==> src/rtl/ccip_tx_flow_steer_if.sv <==
// RPC handshake bundle between the NIC RPC pipeline, the flow steering stage and the
// CCI-P transmitter. The slave modport is the steering block; the master modport is its environment.
interface ccip_tx_flow_steer_if #(
  parameter int RPC_WIDTH         = 512,
  parameter int LMAX_NUM_OF_FLOWS = 1,
  parameter int LCONN_ID_WIDTH    = 16
);
  logic [RPC_WIDTH-1:0]         rpc_in;
  logic                         rpc_in_valid;
  logic [LCONN_ID_WIDTH-1:0]    rpc_conn_id_in;
  logic                         rpc_in_ready;
  logic                         ccip_tx_ready;
  logic [RPC_WIDTH-1:0]         rpc_out;
  logic                         rpc_out_valid;
  logic [LMAX_NUM_OF_FLOWS-1:0] rpc_flow_id_out;

  modport slave (
    input  rpc_in, rpc_in_valid, rpc_conn_id_in, ccip_tx_ready,
    output rpc_in_ready, rpc_out, rpc_out_valid, rpc_flow_id_out
  );

  modport master (
    output rpc_in, rpc_in_valid, rpc_conn_id_in, ccip_tx_ready,
    input  rpc_in_ready, rpc_out, rpc_out_valid, rpc_flow_id_out
  );
endinterface

==> src/rtl/ccip_tx_flow_steer.sv <==
// Buffers incoming RPCs in a small FIFO, tags each with a TX flow ID (conn-ID or round-robin)
// and forwards one per cycle to the CCI-P transmitter; drains and counts drops while start is low.
module ccip_tx_flow_steer #(
  parameter int RPC_WIDTH         = 512,
  parameter int LMAX_NUM_OF_FLOWS = 1,
  parameter int LCONN_ID_WIDTH    = 16,
  parameter int LIN_FIFO_DEPTH    = 2
) (
  input  logic                         clk,
  input  logic                         reset,
  input  logic [LMAX_NUM_OF_FLOWS-1:0] number_of_flows,
  input  logic                         steer_mode,
  input  logic                         start,
  ccip_tx_flow_steer_if.slave          bus,
  output logic [31:0]                  fwd_cnt_out,
  output logic [31:0]                  drop_cnt_out
);
  localparam int L     = LMAX_NUM_OF_FLOWS;
  localparam int DEPTH = 1 << LIN_FIFO_DEPTH;

  typedef struct packed {
    logic [LCONN_ID_WIDTH-1:0] conn;
    logic [RPC_WIDTH-1:0]      rpc;
  } entry_t;

  entry_t                    mem_q [DEPTH];
  logic [LIN_FIFO_DEPTH-1:0] wr_ptr_q, wr_ptr_d, rd_ptr_q, rd_ptr_d;
  logic [LIN_FIFO_DEPTH:0]   count_q, count_d;
  logic                      stage_vld_q, stage_vld_d;
  logic [RPC_WIDTH-1:0]      stage_rpc_q, stage_rpc_d;
  logic [L-1:0]              stage_flow_q, stage_flow_d;
  logic [L-1:0]              rr_q, rr_d;
  logic                      out_vld_q, out_vld_d;
  logic [RPC_WIDTH-1:0]      rpc_out_q, rpc_out_d;
  logic [L-1:0]              flow_q, flow_d;
  logic [31:0]               fwd_cnt_q, fwd_cnt_d, drop_cnt_q, drop_cnt_d;

  logic   fifo_full, fifo_empty, in_ready, accept, push, pop, fwd_pop;
  entry_t head;

  // Conn-ID steering: fold an out-of-range index once, else fall back to flow 0.
  function automatic logic [L-1:0] conn_flow(input logic [L-1:0] idx, input logic [L-1:0] nf);
    logic [L:0] folded;
    folded = {1'b0, idx} - ({1'b0, nf} + (L+1)'(1));
    if (idx <= nf)                 return idx;
    else if (folded <= {1'b0, nf}) return folded[L-1:0];
    else                           return '0;
  endfunction

  assign fifo_full  = count_q[LIN_FIFO_DEPTH];
  assign fifo_empty = (count_q == '0);
  assign head       = mem_q[rd_ptr_q];

  // NOTE: every signal assigned in always_comb gets a default first so no path leaves it unassigned and infers a latch.
  always_comb begin
    in_ready     = start ? ~fifo_full : 1'b1;
    accept       = bus.rpc_in_valid & in_ready;
    push         = accept & start;
    pop          = ~fifo_empty & (~start | bus.ccip_tx_ready);
    fwd_pop      = pop & start;
    wr_ptr_d     = wr_ptr_q + LIN_FIFO_DEPTH'(push);
    rd_ptr_d     = rd_ptr_q + LIN_FIFO_DEPTH'(pop);
    count_d      = count_q + (LIN_FIFO_DEPTH+1)'(push) - (LIN_FIFO_DEPTH+1)'(pop);
    stage_vld_d  = fwd_pop;
    stage_rpc_d  = stage_rpc_q;
    stage_flow_d = stage_flow_q;
    rr_d         = rr_q;
    if (fwd_pop) begin
      stage_rpc_d = head.rpc;
      if (!steer_mode) begin
        stage_flow_d = conn_flow(head.conn[L-1:0], number_of_flows);
      end else if (rr_q > number_of_flows) begin
        stage_flow_d = '0;
        rr_d         = (number_of_flows == '0) ? '0 : L'(1);
      end else begin
        stage_flow_d = rr_q;
        rr_d         = (rr_q == number_of_flows) ? '0 : rr_q + L'(1);
      end
    end
    out_vld_d  = stage_vld_q;
    rpc_out_d  = stage_vld_q ? stage_rpc_q  : rpc_out_q;
    flow_d     = stage_vld_q ? stage_flow_q : flow_q;
    fwd_cnt_d  = fwd_cnt_q + 32'(stage_vld_q);
    // While stopped, an accepted RPC and a drained entry can both land in one cycle.
    drop_cnt_d = drop_cnt_q + 32'(accept & ~start) + 32'(pop & ~start);
  end

  // NOTE: the payload store has no reset; emptiness is tracked by count_q, so stale contents are never read.
  always_ff @(posedge clk) begin
    if (push) mem_q[wr_ptr_q] <= '{conn: bus.rpc_conn_id_in, rpc: bus.rpc_in};
  end

  // NOTE: sequential state uses non-blocking assignments so every flop samples pre-edge values.
  always_ff @(posedge clk or posedge reset) begin
    if (reset) begin
      wr_ptr_q     <= '0;
      rd_ptr_q     <= '0;
      count_q      <= '0;
      stage_vld_q  <= 1'b0;
      stage_rpc_q  <= '0;
      stage_flow_q <= '0;
      rr_q         <= '0;
      out_vld_q    <= 1'b0;
      rpc_out_q    <= '0;
      flow_q       <= '0;
      fwd_cnt_q    <= '0;
      drop_cnt_q   <= '0;
    end else begin
      wr_ptr_q     <= wr_ptr_d;
      rd_ptr_q     <= rd_ptr_d;
      count_q      <= count_d;
      stage_vld_q  <= stage_vld_d;
      stage_rpc_q  <= stage_rpc_d;
      stage_flow_q <= stage_flow_d;
      rr_q         <= rr_d;
      out_vld_q    <= out_vld_d;
      rpc_out_q    <= rpc_out_d;
      flow_q       <= flow_d;
      fwd_cnt_q    <= fwd_cnt_d;
      drop_cnt_q   <= drop_cnt_d;
    end
  end

  assign bus.rpc_in_ready    = in_ready;
  assign bus.rpc_out         = rpc_out_q;
  assign bus.rpc_out_valid   = out_vld_q;
  assign bus.rpc_flow_id_out = flow_q;
  assign fwd_cnt_out         = fwd_cnt_q;
  assign drop_cnt_out        = drop_cnt_q;
endmodule

==> src/flat_wrapper.sv <==
// flat-port wrapper written by rule: the top's interface ports become plain ports
module ccip_tx_flow_steer_flat 
#(
  parameter int RPC_WIDTH         = 512,
  parameter int LMAX_NUM_OF_FLOWS = 1,
  parameter int LCONN_ID_WIDTH    = 16,
  parameter int LIN_FIFO_DEPTH    = 2
)
  (clk, reset, number_of_flows, steer_mode, start, fwd_cnt_out, drop_cnt_out, bus_rpc_in, bus_rpc_in_valid, bus_rpc_conn_id_in, bus_ccip_tx_ready, bus_rpc_in_ready, bus_rpc_out, bus_rpc_out_valid, bus_rpc_flow_id_out);
  ccip_tx_flow_steer_if #(.RPC_WIDTH(RPC_WIDTH), .LMAX_NUM_OF_FLOWS(LMAX_NUM_OF_FLOWS), .LCONN_ID_WIDTH(LCONN_ID_WIDTH)) bus_i ();
  input  logic clk;
  input  logic reset;
  input  logic [LMAX_NUM_OF_FLOWS-1:0] number_of_flows;
  input  logic steer_mode;
  input  logic start;
  output logic [31:0] fwd_cnt_out;
  output logic [31:0] drop_cnt_out;
  input wire logic [$bits(bus_i.rpc_in)-1:0] bus_rpc_in;
  input wire logic [$bits(bus_i.rpc_in_valid)-1:0] bus_rpc_in_valid;
  input wire logic [$bits(bus_i.rpc_conn_id_in)-1:0] bus_rpc_conn_id_in;
  input wire logic [$bits(bus_i.ccip_tx_ready)-1:0] bus_ccip_tx_ready;
  output wire logic [$bits(bus_i.rpc_in_ready)-1:0] bus_rpc_in_ready;
  output wire logic [$bits(bus_i.rpc_out)-1:0] bus_rpc_out;
  output wire logic [$bits(bus_i.rpc_out_valid)-1:0] bus_rpc_out_valid;
  output wire logic [$bits(bus_i.rpc_flow_id_out)-1:0] bus_rpc_flow_id_out;
  assign bus_i.rpc_in = bus_rpc_in;
  assign bus_i.rpc_in_valid = bus_rpc_in_valid;
  assign bus_i.rpc_conn_id_in = bus_rpc_conn_id_in;
  assign bus_i.ccip_tx_ready = bus_ccip_tx_ready;
  assign bus_rpc_in_ready = bus_i.rpc_in_ready;
  assign bus_rpc_out = bus_i.rpc_out;
  assign bus_rpc_out_valid = bus_i.rpc_out_valid;
  assign bus_rpc_flow_id_out = bus_i.rpc_flow_id_out;
  ccip_tx_flow_steer #(.RPC_WIDTH(RPC_WIDTH), .LMAX_NUM_OF_FLOWS(LMAX_NUM_OF_FLOWS), .LCONN_ID_WIDTH(LCONN_ID_WIDTH), .LIN_FIFO_DEPTH(LIN_FIFO_DEPTH)) u_core (.clk(clk), .reset(reset), .number_of_flows(number_of_flows), .steer_mode(steer_mode), .start(start), .bus(bus_i), .fwd_cnt_out(fwd_cnt_out), .drop_cnt_out(drop_cnt_out));
endmodule
==> config.mk <==
export PLATFORM = ihp-sg13g2
export DESIGN_NAME = ccip_tx_flow_steer_flat
export DESIGN_NICKNAME = d
export VERILOG_FILES = /design/src/rtl/ccip_tx_flow_steer_if.sv /design/src/rtl/ccip_tx_flow_steer.sv /design/src/flat_wrapper.sv
export SDC_FILE = /design/constraint.sdc
export NUM_CORES = 2
export LEC_CHECK = 0
export ABC_AREA = 1
export BUFFER_PORTS_ARGS = -buffer_cell sg13g2_buf_2
export CAP_MARGIN = 10
export CELL_PAD_IN_SITES_DETAIL_PLACEMENT = 0
export CELL_PAD_IN_SITES_GLOBAL_PLACEMENT = 2
export CORE_ASPECT_RATIO = 1.75
export CORE_MARGIN = 24
export CORE_UTILIZATION = 44
export DETAILED_ROUTE_END_ITERATION = 16
export MAX_ROUTING_LAYER = Metal4
export PLACE_DENSITY_LB_ADDON = 0.2
export RECOVER_POWER = 25
export SLEW_MARGIN = 20
export SYNTH_ARGS = -nofsm -noshare
export SYNTH_HDL_FRONTEND = slang
export SYNTH_SLANG_ARGS = --single-unit
==> constraint.sdc <==
create_clock -name clk -period 55.3 [get_ports clk]
set_input_delay 11.06 -clock clk [delete_from_list [all_inputs] [get_ports clk]]
set_output_delay 11.06 -clock clk [all_outputs]
set_load 0.01 [all_outputs]
==> ihp-sg13g2_excerpts/config.mk <==
# Some lines of ihp-sg13g2/config.mk
# The design's config.mk overrides what is set with ?=.
export DONT_USE_CELLS += \
sg13g2_lgcp_1 \
sg13g2_sighold \
sg13g2_slgcp_1 \
sg13g2_dfrbp_2
export CORE_MARGIN ?= 17.5
export PLACE_DENSITY ?= 0.65
export MIN_ROUTING_LAYER    ?= Metal2
export MAX_ROUTING_LAYER    ?= Metal5
==> ihp-sg13g2_excerpts/tech.lef <==
# Some lines of ihp-sg13g2/lef/sg13g2_tech.lef
LAYER Metal1
  TYPE ROUTING ;
  DIRECTION HORIZONTAL ;
  PITCH 0.42 ;
  WIDTH 0.16 ;
END Metal1
LAYER Metal2
  TYPE ROUTING ;
  DIRECTION VERTICAL ;
  PITCH 0.48 ;
  WIDTH 0.20 ;
END Metal2
LAYER Metal3
  TYPE ROUTING ;
  DIRECTION HORIZONTAL ;
  PITCH 0.42 ;
  WIDTH 0.20 ;
END Metal3
LAYER Metal4
  TYPE ROUTING ;
  DIRECTION VERTICAL ;
  PITCH 0.48 ;
  WIDTH 0.20 ;
END Metal4
LAYER Metal5
  TYPE ROUTING ;
  DIRECTION HORIZONTAL ;
  PITCH 0.42 ;
  WIDTH 0.20 ;
END Metal5
# Some lines of ihp-sg13g2/lef/sg13g2_stdcell.lef
SITE CoreSite
  CLASS CORE ;
  SIZE 0.48 BY 3.78 ;
END CoreSite
==> ihp-sg13g2_excerpts/setRC.tcl <==
# Some lines of ihp-sg13g2/setRC.tcl
# kohm/um and pF/um, for estimates until the routed wires are extracted.
set_layer_rc -layer Metal2 -resistance 2.53519E-03 -capacitance 1.69121E-04
set_layer_rc -layer Metal3 -resistance 1.54329E-03 -capacitance 1.82832E-04
set_layer_rc -layer Metal4 -resistance 6.31424E-04 -capacitance 1.66454E-04
set_layer_rc -layer Metal5 -resistance 6.84051E-04 -capacitance 8.57431E-05
set_wire_rc -signal -resistance 2.07259E-03 -capacitance 1.73072E-04
set_wire_rc -clock -resistance 2.48603E-03 -capacitance 1.44812E-04
==> ihp-sg13g2_excerpts/cells.lib <==
/* An excerpt, not the whole library; the values are those that the flow read. Cells: for some kinds
   of gate, the type with the most instances after synthesis. Some cells of the worst setup path
   after synthesis are included. Delay tables are given for some arcs of that path, cut to the rows
   and columns near its slews and loads. Further tables are examples, with their first few index
   points only. Other cells, attributes and tables are omitted. */
/* ihp-sg13g2/lib/sg13g2_stdcell_typ_1p20V_25C.lib */
library (sg13g2_stdcell_typ_1p20V_25C) {
  delay_model : table_lookup;
  capacitive_load_unit (1,pf);
  leakage_power_unit : "1pW";
  time_unit : "1ns";
  voltage_unit : "1V";
  input_threshold_pct_fall : 50;
  input_threshold_pct_rise : 50;
  nom_temperature : 25;
  nom_voltage : 1.2;
  output_threshold_pct_fall : 50;
  output_threshold_pct_rise : 50;
  slew_lower_threshold_pct_fall : 20;
  slew_lower_threshold_pct_rise : 20;
  slew_upper_threshold_pct_fall : 80;
  slew_upper_threshold_pct_rise : 80;
  operating_conditions (sg13g2_stdcell_typ_1p20V_25C) {
    process : 1;
    temperature : 25;
    voltage : 1.2;
  }
  power_lut_template (POWER_7x7ds1) {
    variable_1 : input_transition_time;
    variable_2 : total_output_net_capacitance;
  }
  lu_table_template (TIMING_DELAY_7x7ds1) {
    variable_1 : input_net_transition;
    variable_2 : total_output_net_capacitance;
  }
  power_lut_template (passive_POWER_7x1ds1) {
    variable_1 : input_transition_time;
  }
  cell (sg13g2_dfrbpq_1) {
    area : 48.9888;
    cell_leakage_power : 510.516;
    pin (Q) {
      direction : "output";
      function : "IQ";
    }
    pin (CLK) {
      direction : "input";
      capacitance : 0.00276968;
      rise_capacitance : 0.00296935;
      fall_capacitance : 0.00253673;
      internal_power () {
        rise_power (passive_POWER_7x1ds1) {
          index_1 ("0.0186, 0.0966");
          values ( \
            "0.0110468, 0.0106605" \
          );
        }
      }
    }
    pin (D) {
      direction : "input";
      capacitance : 0.00141962;
      rise_capacitance : 0.00140953;
      fall_capacitance : 0.00142972;
    }
    pin (RESET_B) {
      direction : "input";
      capacitance : 0.00508666;
      rise_capacitance : 0.00509659;
      fall_capacitance : 0.00507838;
    }
    ff (IQ,IQN) {
      clear : "RESET_B'";
      clocked_on : "CLK";
      next_state : "D";
    }
  }
  cell (sg13g2_inv_1) {
    area : 5.4432;
    cell_leakage_power : 63.0032;
    pin (Y) {
      direction : "output";
      function : "!(A)";
    }
    pin (A) {
      direction : "input";
      capacitance : 0.00286745;
      rise_capacitance : 0.0029192;
      fall_capacitance : 0.00281571;
    }
  }
  cell (sg13g2_nand2_1) {
    area : 7.2576;
    cell_leakage_power : 81.2456;
    pin (Y) {
      direction : "output";
      function : "!(A*B)";
      timing () {
        related_pin : "A";
        timing_sense : negative_unate;
        timing_type : combinational;
        cell_fall (TIMING_DELAY_7x7ds1) {
          index_1 ("0.0186, 0.0966");
          index_2 ("0.001, 0.0234");
          values ( \
            "0.0301493, 0.124142", \
            "0.0529312, 0.165599" \
          );
        }
      }
    }
    pin (A) {
      direction : "input";
      capacitance : 0.00288593;
      rise_capacitance : 0.00292764;
      fall_capacitance : 0.00284422;
    }
    pin (B) {
      direction : "input";
      capacitance : 0.00297812;
      rise_capacitance : 0.00309603;
      fall_capacitance : 0.0028602;
    }
  }
  cell (sg13g2_o21ai_1) {
    area : 9.072;
    cell_leakage_power : 126.64;
    pin (Y) {
      direction : "output";
      function : "!((A1+A2)*B1)";
      internal_power () {
        related_pin : "B1";
        rise_power (POWER_7x7ds1) {
          index_1 ("0.0186, 0.0966");
          index_2 ("0.001, 0.0234, 0.039");
          values ( \
            "0.00172614, 0.00224959, 0.00224182", \
            "0.00156982, 0.00200902, 0.00204874" \
          );
        }
      }
    }
    pin (A1) {
      direction : "input";
      capacitance : 0.00337155;
      rise_capacitance : 0.00346418;
      fall_capacitance : 0.00327892;
    }
    pin (A2) {
      direction : "input";
      capacitance : 0.0033406;
      rise_capacitance : 0.00352754;
      fall_capacitance : 0.00315366;
    }
    pin (B1) {
      direction : "input";
      capacitance : 0.00320963;
      rise_capacitance : 0.00329962;
      fall_capacitance : 0.00311964;
    }
  }
}
; Cells and area after synthesis, for the excerpt's cell types
[synth_cell_usage]
columns = lib_cell, n, total_area_um2
row1 = o21ai_1, 3621, 32849.7
row2 = dfrbpq_1, 3152, 154412.7
row3 = nand2_1, 2098, 15226.4
row4 = inv_1, 1086, 5911.3
row5 = other types (20), 3176, 35429.8
row6 = all cells, 13133, 243830.0

; Worst setup path after synthesis, arc by arc
; Ideal clock, no wire load.
[synth_path_start]
path_kind = input-to-output
input_arrival_ns = 11.0600
[synth_path_arcs]
columns = lib_cell, arc, edge_in_out, input_transition_ns, fanout, load_pF, cell_delay_ns, out_arrival_ns
row1 = nand2_1, A->Y, rise->fall, 0.0000, 1, 0.0100, 0.0607, 11.1207
[synth_capture]
arrival_time_ns = 11.1207
required_ns = 44.2400
path_slack_ns = 33.1193

==> impl_metrics.yaml <==
floorplan:
  fp-row-count: 259
  taps: 0
  io_pins: 1114
  initial_core_util_pct: 44.3
  core-area_um2: 551000
  dieArea_um2: 631000
  die_h_um: 1030
  die_x_um: 611
route:
  wire_per_inst_um: 30.8
  drc: 0
  drt_pass1_iterations: 5
  drt_iter0_drc: 3965
  routed_wl_um: 535000
  final_antenna_net_count: 0
  viasPerCell: 5.59
  vias: 97187
job:
  drv_cap: 0
status:
  outcome: "completed"
placed_design:
  dpl.hpwl_um: 427000
  place_area_um2: 273000
  place.gp.congestion: 0.692
  portBuffers: 1098
sta:
  worstMarginPinSlew_ns: 0.622
  report.final.slew_viol_count: 0
  drv_fanout: 0
  final-hold-violation-count: 0
  skew_ns: 0.0203
  setup_tns_ns: 0
  fmax_mhz: 44.8
  relSlewSlack_pct: 75.2
  rsz0062_at_grt: "no"
  period_share_pct: 40.4
  finalCriticalPeriod_ns: 22.33
  finalSetupViolCount: 0
pwr:
  p_sw_share_pct: 24.6
  p_clk_share_pct: 23.3
  vdd_drop_max_mv: 0.793
  power.internal_mw: 6.71
  pwr-share-seq_pct: 55.4
  comb_power_share_pct: 21.3
  p_sw_mw: 2.19
  p_leak_nw: 17700
  powerDensity_nw_per_um2: 30.1
cts:
  cts_hold_buffers: 0
  worstSkewPairLatency_ns: 0.49
  cts_resized: 0
  cts_tree: "done"
  clkSlewWorstSetupHoldPaths_ns: 0.02
  clockRootBuffer: "buf_16"
  postCtsSetupBuffers: 0
  cts-buffers-inserted: 467
  cts.sinks: 3152
  clock_path_buffers: 4
  htree_num_levels: 6
worst_hold_path:
  hold_class: "reg2reg"
  hold_depth: 1
synth:
  synth_top_area_cell: "dfrbpq_1"
  ys.flop_type: "dfrbpq_1"
  synth.ff_latch_count: 3152
  synth_area_um2: 244000
  synth_cell_types: 24
  netlist_top_cells_area: "dfrbpq_1, o21ai_1, mux2_1"
  yosys-top-cells-count: "o21ai_1, dfrbpq_1, nand2_1"
  synth_top_area_share_pct: 63.3
  netlist_instances: 13133
  yosysSeqAreaShare_pct: 63.3
  synth_most_common_cell: "o21ai_1"
  synth_warnings: 1
  avgSynthCellArea_um2: 18.6
cells_and_area:
  seqCellArea_um2: 154000
  area_growth_pct: 21.4
  fin_util_pct: 53.7
  layout-drive-gt1-share_pct: 8.21
  fin_area_um2: 296000
  multiInputGateArea_um2: 76300
  nNetsFinal: 17842
  nFillCells: 30395
grt:
  overflow: 0
  first_global_vias: 102282
  grt_max_degree: 9
  grt_use_total_pct: 14.5
  antenna_found_initial: 24
  grt_pass1_wl_um: 777000
setup_path:
  crit_chain: "buf_1 -> nand2_1 -> buf_2"
  worstPathMaxFanout: 2
  cp.required_ns: 44.24
  start_kind: "primary input"
  reg2reg_depth: 18
  critical_path_class: "in2out"
  cp-end-kind: "primary output"
  critPathMaxStageDelay_ns: 0.10
  worst_path_max_delay_cell: "buf_2"
  crit_arrival_ns: 11.27
## logic make-up (layout without fill, tap and decap cells)
kind of cell | Yosys count | after routing | share of synthesized area (%)
buffers and inverters | 2066 | 4241 | 5.37
multiplexers | 983 | 983 | 7.31
other | 1 | 2070 | 0.00298
AO/OA/AOI/OAI | 4167 | 4167 | 15.5
XOR/XNOR | 52 | 52 | 0.310
AND/OR/NAND/NOR | 2712 | 2712 | 8.17
flip-flops | 3152 | 3152 | 63.3
## routing by layer
| layer | vias up | routed length [µm] | GRT usage, % |
|---|---|---|---|
| Metal1 | 52587 | - | - |
| Metal2 | 43864 | 282000 | 24.8 |
| Metal3 | 736 | 247000 | 17.8 |
| Metal4 | 0 | 5860 | 0.0438 |
| Metal5 | - | 0 | - |
## flip-flops by register name (all words and copies together) (netlist names), 2 cells and up
name and cells:
u_core.rd_ptr_q 2, u_core.stage_rpc_q 512, u_core.bus.rpc_out 512, u_core.drop_cnt_out 32, u_core.count_q 3, u_core.fwd_cnt_out 32, u_core.wr_ptr_q 2, u_core.mem_q 2052
## worst paths after layout
check | start | end | slack [ns]
setup / recovery | start | bus_rpc_in_ready | 32.97
hold / removal | u_core.fwd_cnt_out[0] | u_core.fwd_cnt_out[0] | 0.28
setup reg to reg | u_core.out_vld_d | u_core.fwd_cnt_out[30] | 50.06
hold reg to reg | u_core.fwd_cnt_out[0] | u_core.fwd_cnt_out[0] | 0.28
max in group asynchronous | reset | u_core.stage_rpc_q[190] | 42.12
min in group asynchronous | reset | u_core.stage_rpc_q[320] | 11.32
## per-stage QoR
step	power [mW]	hold slack, ns	std cells	setup slack, ns
after floorplan	6.20	0.210	15184	25.62
after global placement	6.86	0.277	16838	32.99
after detailed placement	6.90	0.281	16838	32.98
after CTS	8.97	0.248	17359	32.98
after global routing	9.35	0.261	17377	32.95
final	8.92	0.280	17377	32.97
## cells in the final DEF, fill, tap and decap left out, drive strengths merged, types with 10 or more instances in the layout
cell type | Yosys | final
o21ai | 3621 | 3621
buf | 980 | 3155
dfrbpq | 3152 | 3152
nand2 | 2103 | 2103
tiehi | 1 | 2052
inv | 1086 | 1086
mux2 | 983 | 983
nor2 | 549 | 549
a21oi | 545 | 545
xnor2 | 26 | 26
xor2 | 26 | 26
nor2b | 22 | 22
antennanp | 0 | 18
nand3 | 16 | 16
nor3 | 10 | 10
## worst max-delay path, delay by kind of cell
kind	cells	cell delay (ns)
buf+inv	2	0.16
simple gates	1	0.05
## final cells by class
class	instances	area share, %
flip-flops and latches	3152	52.2
multi-input cells	7914	25.8
clock buffers	521	7.99
repair buffers	2634	7.01
tie cells	2052	5.03
inverters	1086	2.00
diodes	18	0.0331
## power by group through the flow
stage | Combinational (mW) | Sequential [mW] | Clock [mW]
floorplan | 1.24 | 4.96 | 0
global placement | 1.90 | 4.96 | 0
global route | 2.16 | 5.02 | 2.16
finish | 1.90 | 4.94 | 2.08
CTS | 1.94 | 4.95 | 2.08
detailed placement | 1.93 | 4.97 | 0
(Power assumes the default switching activity.)
